File: src/rtl/mac_acc_norm_pkg.sv
// mac_pkg: shared definitions for the mac_acc_norm block.
//   - default widths (IN_W, ACC_W, MAN_W, EXP_W)
//   - FSM state enum {ST_ACC, ST_NORM, ST_OUT}
//   - sat_add: signed add clamped to a w-bit two's complement range
//   - man_max: largest positive mantissa, the rounding saturation point
package mac_pkg;

    localparam int IN_W_DEF  = 20;
    localparam int ACC_W_DEF = 28;
    localparam int MAN_W_DEF = 7;
    localparam int EXP_W_DEF = 5;

    // Working width for saturating arithmetic; wide enough that acc + sample
    // never wraps before the clamp is applied.
    localparam int SAT_W = 64;

    typedef enum logic [1:0] {
        ST_ACC  = 2'd0,
        ST_NORM = 2'd1,
        ST_OUT  = 2'd2
    } state_t;

    typedef struct packed {
        logic                    ovf;
        logic signed [SAT_W-1:0] val;
    } sat_t;

    function automatic sat_t sat_add(input logic signed [SAT_W-1:0] a,
                                     input logic signed [SAT_W-1:0] b,
                                     input int                      w);
        logic signed [SAT_W-1:0] hi;
        logic signed [SAT_W-1:0] lo;
        sat_t                    r;
        hi    = (64'sd1 <<< (w - 1)) - 64'sd1;
        lo    = -hi - 64'sd1;
        r.val = a + b;
        r.ovf = 1'b0;
        if (r.val > hi) begin
            r.val = hi;
            r.ovf = 1'b1;
        end else if (r.val < lo) begin
            r.val = lo;
            r.ovf = 1'b1;
        end
        return r;
    endfunction

    function automatic int man_max(input int w);
        return (1 << (w - 1)) - 1;
    endfunction

endpackage

File: src/rtl/mac_acc_norm_if.sv
// mac_acc_norm_if: sample input and result output handshakes of mac_acc_norm.
//   in_vld/in_rdy/in_res/in_last          : sample stream into the block
//   out_vld/out_rdy/out_dat/out_exp/out_ovf : normalised result out of the block
//   master : the environment (drives samples, accepts results)
//   slave  : the mac_acc_norm block
interface mac_acc_norm_if
    import mac_pkg::*;
#(
    parameter int IN_W  = IN_W_DEF,
    parameter int MAN_W = MAN_W_DEF,
    parameter int EXP_W = EXP_W_DEF
);
    logic                    in_vld;
    logic                    in_rdy;
    logic signed [IN_W-1:0]  in_res;
    logic                    in_last;
    logic                    out_vld;
    logic                    out_rdy;
    logic signed [MAN_W-1:0] out_dat;
    logic [EXP_W-1:0]        out_exp;
    logic                    out_ovf;

    modport master (
        output in_vld, in_res, in_last, out_rdy,
        input  in_rdy, out_vld, out_dat, out_exp, out_ovf
    );

    modport slave (
        input  in_vld, in_res, in_last, out_rdy,
        output in_rdy, out_vld, out_dat, out_exp, out_ovf
    );
endinterface

File: src/rtl/mac_acc_norm_lsc.sv
// mac_norm_lsc: combinational normaliser, accumulator -> block-float operand.
//   acc_i : signed accumulator value (ACC_W)
//   dat_o : signed mantissa (MAN_W), value = dat_o * 2**exp_o
//   exp_o : shift count, the smallest one that makes acc_i fit MAN_W bits
module mac_norm_lsc
    import mac_pkg::*;
#(
    parameter int ACC_W = ACC_W_DEF,
    parameter int MAN_W = MAN_W_DEF,
    parameter int EXP_W = EXP_W_DEF
) (
    input  logic signed [ACC_W-1:0] acc_i,
    output logic signed [MAN_W-1:0] dat_o,
    output logic [EXP_W-1:0]        exp_o
);
    localparam int SMAX = ACC_W - MAN_W;
    localparam logic signed [MAN_W:0] MAXC = (MAN_W + 1)'(man_max(MAN_W));

    // Round half up; only a positive value can round out of range.
    function automatic logic signed [MAN_W-1:0] round_sat(input logic signed [MAN_W-1:0] trunc,
                                                          input logic                    rbit);
        logic signed [MAN_W:0] sum;
        sum = {trunc[MAN_W-1], trunc} + {{MAN_W{1'b0}}, rbit};
        if (sum > MAXC) begin
            return MAN_W'(man_max(MAN_W));
        end
        return sum[MAN_W-1:0];
    endfunction

    // ext carries one guard bit below the LSB: after ext >>> s, bit 0 is
    // acc bit (s-1) (zero when s == 0) and bits [MAN_W:1] are the mantissa.
    logic signed [ACC_W:0] ext;
    logic signed [ACC_W:0] t;
    logic signed [ACC_W:0] sel;

    always_comb begin
        ext   = {acc_i, 1'b0};
        t     = '0;
        sel   = ext >>> SMAX;
        exp_o = EXP_W'(SMAX);
        // Descending scan so the last hit is the smallest fitting shift.
        for (int i = SMAX; i >= 0; i--) begin
            t = ext >>> i;
            if ((&t[ACC_W:MAN_W]) || !(|t[ACC_W:MAN_W])) begin
                sel   = t;
                exp_o = EXP_W'(i);
            end
        end
        dat_o = round_sat(sel[MAN_W:1], sel[0]);
    end
endmodule

File: src/rtl/mac_acc_norm.sv
// mac_acc_norm: saturating vector accumulator with block-float normalised output.
//   clk : clock, all state on rising edge
//   rst : synchronous reset, active-high; aborts any vector / pending result
//   bus : mac_acc_norm_if.slave
//         in_vld/in_rdy/in_res/in_last  sample stream
//         out_vld/out_rdy               result handshake
//         out_dat/out_exp/out_ovf       mantissa, shift exponent, sticky saturation flag
module mac_acc_norm
    import mac_pkg::*;
#(
    parameter int IN_W  = IN_W_DEF,
    parameter int ACC_W = ACC_W_DEF,
    parameter int MAN_W = MAN_W_DEF,
    parameter int EXP_W = EXP_W_DEF
) (
    input  logic         clk,
    input  logic         rst,
    mac_acc_norm_if.slave bus
);
    state_t                  state_q;
    logic signed [ACC_W-1:0] acc_q;
    logic signed [ACC_W-1:0] acc_d;
    logic                    ovf_q;
    logic                    ovf_d;
    logic                    in_rdy_q;
    logic                    out_vld_q;
    logic signed [MAN_W-1:0] out_dat_q;
    logic [EXP_W-1:0]        out_exp_q;
    logic                    out_ovf_q;

    logic signed [IN_W-1:0]  in_res;
    logic signed [MAN_W-1:0] norm_dat;
    logic [EXP_W-1:0]        norm_exp;
    sat_t                    sat_r;

    assign in_res = bus.in_res;

    always_comb begin
        sat_r = sat_add({{(SAT_W - ACC_W){acc_q[ACC_W-1]}}, acc_q},
                        {{(SAT_W - IN_W){in_res[IN_W-1]}}, in_res},
                        ACC_W);
        acc_d = ACC_W'(sat_r.val);
        ovf_d = ovf_q | sat_r.ovf;
    end

    mac_norm_lsc #(
        .ACC_W (ACC_W),
        .MAN_W (MAN_W),
        .EXP_W (EXP_W)
    ) u_lsc (
        .acc_i (acc_q),
        .dat_o (norm_dat),
        .exp_o (norm_exp)
    );

    // in_rdy_q is high exactly while in ST_ACC, so in_vld alone qualifies
    // acceptance there.
    always_ff @(posedge clk) begin
        if (rst) begin
            state_q   <= ST_ACC;
            acc_q     <= '0;
            ovf_q     <= 1'b0;
            in_rdy_q  <= 1'b1;
            out_vld_q <= 1'b0;
            out_dat_q <= '0;
            out_exp_q <= '0;
            out_ovf_q <= 1'b0;
        end else begin
            case (state_q)
                ST_ACC: begin
                    if (bus.in_vld) begin
                        acc_q <= acc_d;
                        ovf_q <= ovf_d;
                        if (bus.in_last) begin
                            state_q  <= ST_NORM;
                            in_rdy_q <= 1'b0;
                        end
                    end
                end
                ST_NORM: begin
                    out_dat_q <= norm_dat;
                    out_exp_q <= norm_exp;
                    out_ovf_q <= ovf_q;
                    out_vld_q <= 1'b1;
                    state_q   <= ST_OUT;
                end
                ST_OUT: begin
                    if (bus.out_rdy) begin
                        acc_q     <= '0;
                        ovf_q     <= 1'b0;
                        out_vld_q <= 1'b0;
                        in_rdy_q  <= 1'b1;
                        state_q   <= ST_ACC;
                    end
                end
                default: begin
                    state_q  <= ST_ACC;
                    in_rdy_q <= 1'b1;
                end
            endcase
        end
    end

    assign bus.in_rdy  = in_rdy_q;
    assign bus.out_vld = out_vld_q;
    assign bus.out_dat = out_dat_q;
    assign bus.out_exp = out_exp_q;
    assign bus.out_ovf = out_ovf_q;
endmodule

File: src/flat_wrapper.sv
// flat-port wrapper written by rule: the top's interface ports become plain ports
module mac_acc_norm_flat import mac_pkg::*;
#(
    parameter int IN_W  = IN_W_DEF,
    parameter int ACC_W = ACC_W_DEF,
    parameter int MAN_W = MAN_W_DEF,
    parameter int EXP_W = EXP_W_DEF
)
  (clk, rst, bus_in_vld, bus_in_res, bus_in_last, bus_out_rdy, bus_in_rdy, bus_out_vld, bus_out_dat, bus_out_exp, bus_out_ovf);
  mac_acc_norm_if #(.IN_W(IN_W), .MAN_W(MAN_W), .EXP_W(EXP_W)) bus_i ();
  input  logic clk;
  input  logic rst;
  input wire logic [$bits(bus_i.in_vld)-1:0] bus_in_vld;
  input wire logic [$bits(bus_i.in_res)-1:0] bus_in_res;
  input wire logic [$bits(bus_i.in_last)-1:0] bus_in_last;
  input wire logic [$bits(bus_i.out_rdy)-1:0] bus_out_rdy;
  output wire logic [$bits(bus_i.in_rdy)-1:0] bus_in_rdy;
  output wire logic [$bits(bus_i.out_vld)-1:0] bus_out_vld;
  output wire logic [$bits(bus_i.out_dat)-1:0] bus_out_dat;
  output wire logic [$bits(bus_i.out_exp)-1:0] bus_out_exp;
  output wire logic [$bits(bus_i.out_ovf)-1:0] bus_out_ovf;
  assign bus_i.in_vld = bus_in_vld;
  assign bus_i.in_res = bus_in_res;
  assign bus_i.in_last = bus_in_last;
  assign bus_i.out_rdy = bus_out_rdy;
  assign bus_in_rdy = bus_i.in_rdy;
  assign bus_out_vld = bus_i.out_vld;
  assign bus_out_dat = bus_i.out_dat;
  assign bus_out_exp = bus_i.out_exp;
  assign bus_out_ovf = bus_i.out_ovf;
  mac_acc_norm #(.IN_W(IN_W), .ACC_W(ACC_W), .MAN_W(MAN_W), .EXP_W(EXP_W)) u_core (.clk(clk), .rst(rst), .bus(bus_i));
endmodule
File: config.mk
export PLATFORM = ihp-sg13g2
export DESIGN_NAME = mac_acc_norm_flat
export DESIGN_NICKNAME = d
export VERILOG_FILES = /design/src/rtl/mac_acc_norm_pkg.sv /design/src/rtl/mac_acc_norm_if.sv /design/src/rtl/mac_acc_norm_lsc.sv /design/src/rtl/mac_acc_norm.sv /design/src/flat_wrapper.sv
export SDC_FILE = /design/constraint.sdc
export NUM_CORES = 1
export LEC_CHECK = 0
export ABC_CLOCK_PERIOD_IN_PS = 3360
export BUFFER_PORTS_ARGS = -buffer_cell sg13g2_buf_2
export CAP_MARGIN = 25
export CORE_MARGIN = 25
export CORE_UTILIZATION = 42
export CTS_CLUSTER_DIAMETER = 200
export CTS_CLUSTER_SIZE = 7
export DETAILED_ROUTE_END_ITERATION = 12
export PLACE_DENSITY = 0.7
export SLEW_MARGIN = 5
export SYNTH_ARGS = -nofsm -noshare
export SYNTH_HDL_FRONTEND = slang
export SYNTH_HIERARCHICAL = 1
export SYNTH_SLANG_ARGS = --single-unit
File: constraint.sdc
create_clock -name clk -period 3.36 [get_ports clk]
set_input_delay 0.672 -clock clk [delete_from_list [all_inputs] [get_ports clk]]
set_output_delay 0.672 -clock clk [all_outputs]
set_load 0.01 [all_outputs]
==> results of run 1 <==
==> kinds of logic after synthesis <==
| logic type | Yosys count | synth area share |
|---|---|---|
| multiplexers | 10 | 0.0142 |
| other | 1 | 0.000569 |
| XOR/XNOR | 37 | 0.0421 |
| buffers and inverters | 158 | 0.105 |
| AND/OR/NAND/NOR | 537 | 0.383 |
| flip-flops | 46 | 0.177 |
| AO/OA/AOI/OAI | 347 | 0.279 |
==> area by class of cell <==
cell class,instances,area [um^2]
multi-input combinational,931,9160
timing repair buffer,164,1260
inverter,42,230
sequential,46,2250
clock inverter,2,10.9
clock buffer,9,212
fill,1937,16100
tie,46,334
==> path summary, 6_finish.rpt <==
kind         depth (start not counted)               endpoint             startpoint
max                                 15  u_core/bus.out_dat[4]       u_core/acc_q[24]
min                                  2  u_core/bus.out_exp[1]  u_core/bus.out_exp[1]
max reg2reg                         15  u_core/bus.out_dat[4]       u_core/acc_q[24]
min reg2reg                          2  u_core/bus.out_exp[1]  u_core/bus.out_exp[1]
==> cell usage after synthesis <==
| master | instances | share of area |
|---|---|---|
| inv_1 | 41 | 0.017 |
| a21oi_1 | 113 | 0.080 |
| nor4_1 | 19 | 0.016 |
| buf_16 | 1 | 0.0036 |
| nor3_2 | 8 | 0.010 |
| or4_1 | 9 | 0.010 |
| buf_8 | 7 | 0.013 |
| xnor2_1 | 25 | 0.028 |
| xor2_1 | 12 | 0.014 |
| o21ai_1 | 122 | 0.087 |
| and2_1 | 24 | 0.017 |
| and3_1 | 4 | 0.0040 |
| inv_2 | 1 | 0.00057 |
| nor4_2 | 11 | 0.019 |
| dfrbpq_1 | 46 | 0.18 |
| buf_1 | 74 | 0.042 |
| nand3_1 | 56 | 0.040 |
| a221oi_1 | 38 | 0.043 |
| and4_1 | 8 | 0.0091 |
| a22oi_1 | 43 | 0.037 |
| nand2_2 | 1 | 0.00085 |
| nor2b_1 | 21 | 0.015 |
| nand3b_1 | 7 | 0.0070 |
| nor3_1 | 42 | 0.030 |
| tiehi | 1 | 0.00057 |
| mux2_1 | 10 | 0.014 |
| nor2_1 | 91 | 0.052 |
| or2_1 | 24 | 0.017 |
| nand2b_2 | 1 | 0.0011 |
| a21oi_2 | 6 | 0.0068 |
| nor2_2 | 4 | 0.0034 |
| a21o_2 | 1 | 0.0011 |
| or3_1 | 5 | 0.0050 |
| buf_4 | 10 | 0.011 |
| buf_2 | 24 | 0.017 |
| nand2_1 | 145 | 0.082 |
| a21o_1 | 24 | 0.024 |
| nand4_1 | 24 | 0.020 |
| nand2b_1 | 33 | 0.023 |
==> registers in the layout, summed over array words and instances, names as in the netlist <==
name	count
u_core/bus.out_vld	1
u_core/bus.out_exp	5
u_core/bus.out_ovf	1
u_core/bus.in_rdy	1
u_core/bus.out_dat	7
u_core/state_q	2
u_core/acc_q	28
u_core/ovf_q	1
==> worst max-delay path: stages, from the launching register on <==
cell,delay [ns]
dfrbpq_1,0.27
buf_1,0.20
nand2_1,0.25
buf_1,0.19
nor3_2,0.15
buf_1,0.20
and2_1,0.19
a21o_1,0.19
a221oi_1,0.10
o21ai_1,0.14
or2_1,0.11
nand3_1,0.27
nor3_1,0.19
mux2_1,0.19
nand2_1,0.04
a21oi_1,0.06
==> metal layers <==
layer / part of all wire / track usage
Metal2: 0.48 / 0.201
Metal3: 0.44 / 0.124
Metal4: 0.077 / 0.000942
Metal5: 0.00016 / 0
==> cells in the final DEF (no fill, tap or decap), types with 25 or more instances in the layout <==
| cell | n |
|---|---|
| xnor2_1 | 25 |
| buf_2 | 40 |
| o21ai_1 | 122 |
| nor3_1 | 42 |
| nor2_1 | 91 |
| dfrbpq_1 | 46 |
| nand2_1 | 145 |
| a21oi_1 | 113 |
| a22oi_1 | 43 |
| buf_1 | 124 |
| a221oi_1 | 38 |
| tiehi | 46 |
| inv_1 | 43 |
| nand3_1 | 56 |
| nand2b_1 | 33 |
==> metrics by stage <==
stage          setup slack [ns]  instance area, um^2  hold WS, ns   util
2_1_floorplan              1.19                13100        0.273      -
3_3_place_gp              0.689                13200        0.288  0.448
3_5_place_dp              0.632                13200        0.291  0.448
4_1_cts                   0.608                13500        0.299  0.456
5_1_grt                   0.328                13500        0.320  0.456
6_report                  0.518                13500        0.297  0.456
==> power by group <==
part	switching, mW	internal, mW
clock	0.143	0.199
combinational	0.774	0.460
sequential	0.0446	0.814
==> flow_summary.yaml, run 1 <==
status:
  status: "finished, final reports clean"
clock_network:
  cts.sinks: 46
  post-cts-setup-buffers: 0
  cts_tree: "built"
  clk_path_buf_depth: 2
  cts.reportedPaths.clkPinSlew_ns: 0.03
  cts_root_buf: "buf_8"
  clock_latency_ns: 0.18
  htreeDepth: 3
  cts_resized: 0
  cts_buffers: 9
  cts_hold_buf: 0
sta:
  slew_viol_final: 0
  fin_skew_ns: 0.00353
  rsz0062_at_grt: "false"
  max_slew.worst_pin.slew_ns: 0.500
  fmax_mhz: 352
  setup_viol: 0
  hold_viol: 0
  fin_tns_setup_ns: 0
  timing.slew.headroom: 0.800
  fanout_violations: 0
  fin_crit_ns: 2.84
  finalCritPeriodShare: 0.846
synth:
  ys_seq_area_frac: 0.177
  syn_area_um2: 12800
  synthCells: 1136
  yosys.cell_types.count: 39
  postSynthAreaPerCell_um2: 11.2
  ys_ff_latch: 46
  yosysWarnings: 5
global_routing:
  antenna_found_initial: 0
  grt_first_pass_wirelength_um: 50000
  grt_pass1_vias: 8083
  grt_max_degree: 9
  grt_overflow: 0
  track_usage: 0.0795
floorplanning:
  start_util: 0.432
  die_w_um: 224
  tap_cells: 0
  die_h_um: 224
  num_rows: 45
  core_area_um2: 29600
  ios: 40
  dieArea_um2: 50300
route:
  metal2_length_um: 15100
  postRouteAntennaNets: 0
  via_per_inst: 6.92
  post_drt_wl_per_cell_um: 25.1
  metal3_length_um: 13700
  wl_metal4_um: 2400
  drc: 0
  drt-total-wl_um: 31200
  via_count: 8584
  first_pass_iters: 5
  drt-initial-drc-count: 721
setup_path:
  critPathLaunchType: "register"
  endpoint_kind: "register"
  required_ns: 3.42
  worstSetupPathType: "register to register"
  cp.arrival_ns: 2.90
  path_max_fanout: 8
  rrSetupSlack_ns: 0.52
pwr:
  powerDensity_nw_per_um2: 181
  peakVddDrop_mv: 5.36
  p_leak_nw: 1030
  power_mw: 2.43
cells_and_area:
  num_antenna_cells: 0
  area_delta_synth_final_pct: 5.50
  fin_cells: 1240
  nets: 1265
  drive_above_1_share: 0.0661
run:
  cap_viol_max_count: 0
place:
  gp_congestion: 0.522
  port-buffer-count: 39
  dpl.hpwl_um: 25200
  place_inst: 1229
hold_path:
  holdCritPathClass: "register to register"
No activity file was read; power rests on OpenSTA's default activity.
==> run 2, diff against run 1 <==
--- a/config.mk
+++ b/config.mk
@@ -5,7 +5,7 @@
 export SDC_FILE = /design/constraint.sdc
 export NUM_CORES = 1
 export LEC_CHECK = 0
-export ABC_CLOCK_PERIOD_IN_PS = 3360
+export ABC_CLOCK_PERIOD_IN_PS = 2400
 export BUFFER_PORTS_ARGS = -buffer_cell sg13g2_buf_2
 export CAP_MARGIN = 25
 export CORE_MARGIN = 25
@@ -13,7 +13,7 @@
 export CTS_CLUSTER_DIAMETER = 200
 export CTS_CLUSTER_SIZE = 7
 export DETAILED_ROUTE_END_ITERATION = 12
-export PLACE_DENSITY = 0.7
+export PLACE_DENSITY = 0.72
 export SLEW_MARGIN = 5
 export SYNTH_ARGS = -nofsm -noshare
 export SYNTH_HDL_FRONTEND = slang
==> constraint.sdc (replaced) <==
create_clock -name clk -period 2.4 [get_ports clk]
set_input_delay 0.48 -clock clk [delete_from_list [all_inputs] [get_ports clk]]
set_output_delay 0.48 -clock clk [all_outputs]
set_load 0.01 [all_outputs]
==> flow_summary.yaml, run 2 (same netlist as run 1, synthesis figures left out) <==
route:
  drc: 0
  via_per_inst: 6.77
  drt-total-wl_um: 31800
  postRouteAntennaNets: 0
  metal2_length_um: 15300
  post_drt_wl_per_cell_um: 24.3
  first_pass_iters: 5
  drt-initial-drc-count: 806
  wl_metal4_um: 2820
  metal3_length_um: 13600
  via_count: 8859
sta:
  setup_viol: 0
  finalCritPeriodShare: 0.956
  rsz0062_at_grt: "true"
  fanout_violations: 0
  fin_tns_setup_ns: 0
  hold_viol: 0
  timing.slew.headroom: 0.826
  fmax_mhz: 436
  fin_skew_ns: 0.00524
  slew_viol_final: 0
  max_slew.worst_pin.slew_ns: 0.437
  fin_crit_ns: 2.29
cells_and_area:
  layout_common_cells: "171 x buf_1, 144 x nand2_1, 122 x o21ai_1"
  largest_reg_flops: 28
  nets: 1333
  layout_commonest_cell: "buf_1"
  max_flop_register: "u_core/acc_q"
  drive_above_1_share: 0.0833
  stdcell_area_um2: 14100
  num_antenna_cells: 0
  area_delta_synth_final_pct: 10.2
setup_path:
  slowest_delay_ns: 0.30
  endpoint_kind: "register"
  worstSetupPathType: "register to register"
  critPathLaunchType: "register"
  path_cells: "nand4_1, buf_2, nor2_1, and4_1, buf_1, nand2_1, nand2_1, o21ai_1, a221oi_1, nand4_1, nor3_2, a21o_1, nand2_1, a21oi_1"
  crit_top_cell: "nand2_1"
  crit_buf_inv: 2
  path_max_fanout: 8
  cp_top_family: "simple AND/OR/NAND/NOR gates"
  crit_slowest_cell: "and4_1"
  cp.arrival_ns: 2.35
  required_ns: 2.46
pwr:
  power_mw: 3.51
  peakVddDrop_mv: 7.52
  switching_share: 0.394
  clockPowerShare: 0.138
  seq_power_share: 0.341
  p_leak_nw: 1010
  powerDensity_nw_per_um2: 250
  p_switching_mw: 1.38
  p_comb_frac: 0.521
  p_int_mw: 2.13
clock_network:
  cts.sinks: 46
  clk_path_buf_depth: 2
  cts_tree: "built"
  clock_latency_ns: 0.18
  cts_root_buf: "buf_8"
  cts_buffers: 9
  cts.reportedPaths.clkPinSlew_ns: 0.03
  htreeDepth: 3
  cts_hold_buf: 0
place:
  gp_congestion: 0.504
  dpl.hpwl_um: 26000
  placed_area_um2: 13700
  port-buffer-count: 39
run:
  cap_viol_max_count: 0
floorplanning:
  core_area_um2: 29600
  num_rows: 45
  ios: 40
  tap_cells: 0
  die_w_um: 224
  die_h_um: 224
  start_util: 0.432
  dieArea_um2: 50300
global_routing:
  grt_max_degree: 9
  grt_first_pass_wirelength_um: 50100
  grt_pass1_vias: 8172
  track_usage: 0.0802
  grt_overflow: 0
  antenna_found_initial: 0
hold_path:
  holdCritPathClass: "register to register"
status:
  status: "finished, final reports clean"
## run 2: worst register-to-register path, stage delays in order, from the launching register on
cell,delay (ns)
dfrbpq_1,0.25
nand4_1,0.14
buf_2,0.16
nor2_1,0.22
and4_1,0.30
buf_1,0.13
nand2_1,0.06
nand2_1,0.06
o21ai_1,0.08
a221oi_1,0.19
nand4_1,0.24
nor3_2,0.14
a21o_1,0.10
nand2_1,0.04
a21oi_1,0.08
## run 2: area by class of cell
| class | instances | area (um^2) |
|---|---|---|
| Timing Repair Buffer | 232 | 1830 |
| Inverter | 42 | 232 |
| Clock inverter | 2 | 10.9 |
| Fill cell | 1903 | 15500 |
| Tie cell | 46 | 334 |
| Multi-Input combinational cell | 931 | 9190 |
| Clock buffer | 9 | 212 |
| Sequential cell | 46 | 2250 |
## run 2: worst paths after layout
check	from	end	slack [ns]	cells past startpoint
max	u_core/acc_q[25]	u_core/bus.out_dat[0]	0.11	14
min	u_core/bus.out_ovf	u_core/bus.out_ovf	0.30	2
max reg2reg	u_core/acc_q[25]	u_core/bus.out_dat[0]	0.11	14
min reg2reg	u_core/bus.out_ovf	u_core/bus.out_ovf	0.30	2
## run 2: per-stage QoR
step                       util  hold WS [ns]  std cells  setup WS, ns
after floorplan               -         0.273       1181         0.304
after global placement    0.463         0.289       1287         0.104
after detailed placement  0.463         0.295       1287        0.0613
after CTS                 0.471         0.304       1298        0.0874
after global routing      0.476         0.319       1308       -0.0182
final                     0.476         0.300       1308         0.105
## run 2: layer usage
layer / up-vias / part of all wire / global-route usage
Metal4: 9 / 0.088 / 0.00540
Metal3: 480 / 0.43 / 0.121
Metal1: 4362 / - / -
Metal2: 4008 / 0.48 / 0.203
Metal5: - / 0.0022 / 0
## run 2: power groups by stage
| stage | clock [mW] | combinational, mW | sequential, mW |
|---|---|---|---|
| 2_1_floorplan | 0 | 1.33 | 1.19 |
| 3_3_place_gp | 0 | 1.74 | 1.20 |
| 3_5_place_dp | 0 | 1.76 | 1.21 |
| 4_1_cts | 0.500 | 1.77 | 1.20 |
| 5_1_grt | 0.528 | 2.00 | 1.21 |
| 6_report | 0.486 | 1.83 | 1.20 |
## run 2: timing repair
action	in CTS	in global routing
gates resized for setup	0	15
setup buffers	0	10
setup endpoints to repair	0	7
==> run 3, diff against run 2 <==
--- a/config.mk
+++ b/config.mk
@@ -5,7 +5,7 @@
 export SDC_FILE = /design/constraint.sdc
 export NUM_CORES = 1
 export LEC_CHECK = 0
-export ABC_CLOCK_PERIOD_IN_PS = 2400
+export ABC_CLOCK_PERIOD_IN_PS = 2950
 export BUFFER_PORTS_ARGS = -buffer_cell sg13g2_buf_2
 export CAP_MARGIN = 25
 export CORE_MARGIN = 25
@@ -13,7 +13,8 @@
 export CTS_CLUSTER_DIAMETER = 200
 export CTS_CLUSTER_SIZE = 7
 export DETAILED_ROUTE_END_ITERATION = 12
-export PLACE_DENSITY = 0.72
+export PLACE_DENSITY = 0.7
+export RECOVER_POWER = 25
 export SLEW_MARGIN = 5
 export SYNTH_ARGS = -nofsm -noshare
 export SYNTH_HDL_FRONTEND = slang
==> constraint.sdc (replaced) <==
create_clock -name clk -period 2.95 [get_ports clk]
set_input_delay 0.59 -clock clk [delete_from_list [all_inputs] [get_ports clk]]
set_output_delay 0.59 -clock clk [all_outputs]
set_load 0.01 [all_outputs]
==> flow_summary.yaml, run 3 (same netlist as run 1, synthesis figures left out) <==
setup_path:
  r2r-end: "u_core/bus.out_dat[4]"
  worstSetupPathType: "register to register"
  required_ns: 3.01
  r2r_start: "u_core/acc_q[24]"
  rrSetupSlack_ns: 0.34
  cp.arrival_ns: 2.67
  crit_path_start: "u_core/acc_q[24]"
  critPathLaunchType: "register"
  path_max_fanout: 8
  ff2ff_path_depth: 15
  endpoint_kind: "register"
clock_network:
  cts.sinks: 46
  cts_root_buf: "buf_8"
  cts.reportedPaths.clkPinSlew_ns: 0.03
  post-cts-setup-buffers: 0
  cts_hold_buf: 0
  clk_path_buf_depth: 2
  htreeDepth: 3
  clock_latency_ns: 0.18
  cts_tree: "built"
  cts_buffers: 9
  cts_resized: 0
cells_and_area:
  area_delta_synth_final_pct: 5.52
  largest_reg_flops: 28
  drive_above_1_share: 0.0571
  fin_cells: 1243
  nets: 1268
  layout_commonest_cell: "nand2_1"
  max_flop_register: "u_core/acc_q"
  layout_common_cells: "145 x nand2_1, 138 x buf_1, 122 x o21ai_1"
  num_antenna_cells: 0
floorplanning:
  num_rows: 45
  die_h_um: 224
  ios: 40
  die_w_um: 224
  tap_cells: 0
  core_area_um2: 29600
  start_util: 0.432
  dieArea_um2: 50300
sta:
  fmax_mhz: 383
  slew_viol_final: 0
  fin_crit_ns: 2.61
  finalCritPeriodShare: 0.885
  fin_skew_ns: 0.00392
  fanout_violations: 0
  setup_viol: 0
  timing.slew.headroom: 0.823
  max_slew.worst_pin.slew_ns: 0.445
  fin_tns_setup_ns: 0
  rsz0062_at_grt: "false"
  hold_viol: 0
hold_path:
  whs_endpoint: "u_core/bus.out_exp[3]"
  min_path_cells: 2
  min_from: "u_core/bus.out_exp[3]"
  holdCritPathClass: "register to register"
pwr:
  p_leak_nw: 1030
  power_mw: 2.77
  seq_power_share: 0.355
  p_comb_frac: 0.504
  switching_share: 0.395
  peakVddDrop_mv: 4.07
  p_switching_mw: 1.09
  p_int_mw: 1.67
  clockPowerShare: 0.141
  powerDensity_nw_per_um2: 206
place:
  gp_congestion: 0.485
  place_inst: 1232
  dpl.hpwl_um: 25200
  port-buffer-count: 39
route:
  via_count: 8505
  drt-total-wl_um: 31000
  post_drt_wl_per_cell_um: 24.9
  drt-initial-drc-count: 807
  postRouteAntennaNets: 0
  first_pass_iters: 5
  via_per_inst: 6.84
  drc: 0
run:
  cap_viol_max_count: 0
global_routing:
  grt_pass1_vias: 7951
  track_usage: 0.0779
  grt_max_degree: 9
  grt_overflow: 0
  grt_first_pass_wirelength_um: 48900
  antenna_found_initial: 0
status:
  status: "finished, final reports clean"
run 3: routing by layer:
layer | vias to the layer above | GRT usage | routed length (um)
Metal1 | 4230 | - | -
Metal5 | - | 0 | 39
Metal4 | 6 | 0.00514 | 2390
Metal3 | 401 | 0.117 | 13300
Metal2 | 3868 | 0.199 | 15200
run 3: power groups by stage:
stage	combinational, mW	sequential (mW)	clock [mW]
2_1_floorplan	1.08	0.968	0
3_3_place_gp	1.35	0.989	0
3_5_place_dp	1.36	0.991	0
4_1_cts	1.37	0.984	0.397
5_1_grt	1.53	0.991	0.418
6_report	1.40	0.983	0.389
run 3: worst max-delay path, cell delays in order, from the launching register on:
cell and delay [ns]:
dfrbpq_1 0.24, buf_1 0.15, buf_1 0.14, buf_1 0.15, buf_1 0.19, a21o_1 0.15
a221oi_1 0.07, o21ai_1 0.15, nand4_1 0.18, a221oi_1 0.20, or2_1 0.13, nand3_1 0.27
nor3_1 0.19, mux2_1 0.19, nand2_1 0.04, a21oi_1 0.06
run 3: area by class of cell:
type	count	area (um^2)
multi-input cells	931	9160
tie cells	46	334
flip-flops and latches	46	2250
clock inverters	2	10.9
fillers	1939	16100
repair buffers	167	1260
inverters	42	230
clock buffers	9	212
run 3: worst max path at each step:
stage | cells after the start | end | slack (ns)
after floorplan | 15 | u_core/bus.out_dat[4] | 0.85
after global placement | 13 | u_core/acc_q[5] | 0.37
after detailed placement | 13 | u_core/acc_q[3] | 0.32
after CTS | 15 | u_core/bus.out_dat[4] | 0.36
after global routing | 15 | u_core/bus.out_dat[4] | 0.14
final | 15 | u_core/bus.out_dat[4] | 0.34
run 3: stage by stage:
stage	area, um^2	utilization	hold WS [ns]	worst slack [ns]
after floorplan	13100	-	0.273	0.854
after global placement	13300	0.449	0.288	0.374
after detailed placement	13300	0.449	0.293	0.320
after CTS	13500	0.456	0.301	0.358
after global routing	13500	0.456	0.318	0.145
final	13500	0.456	0.297	0.340
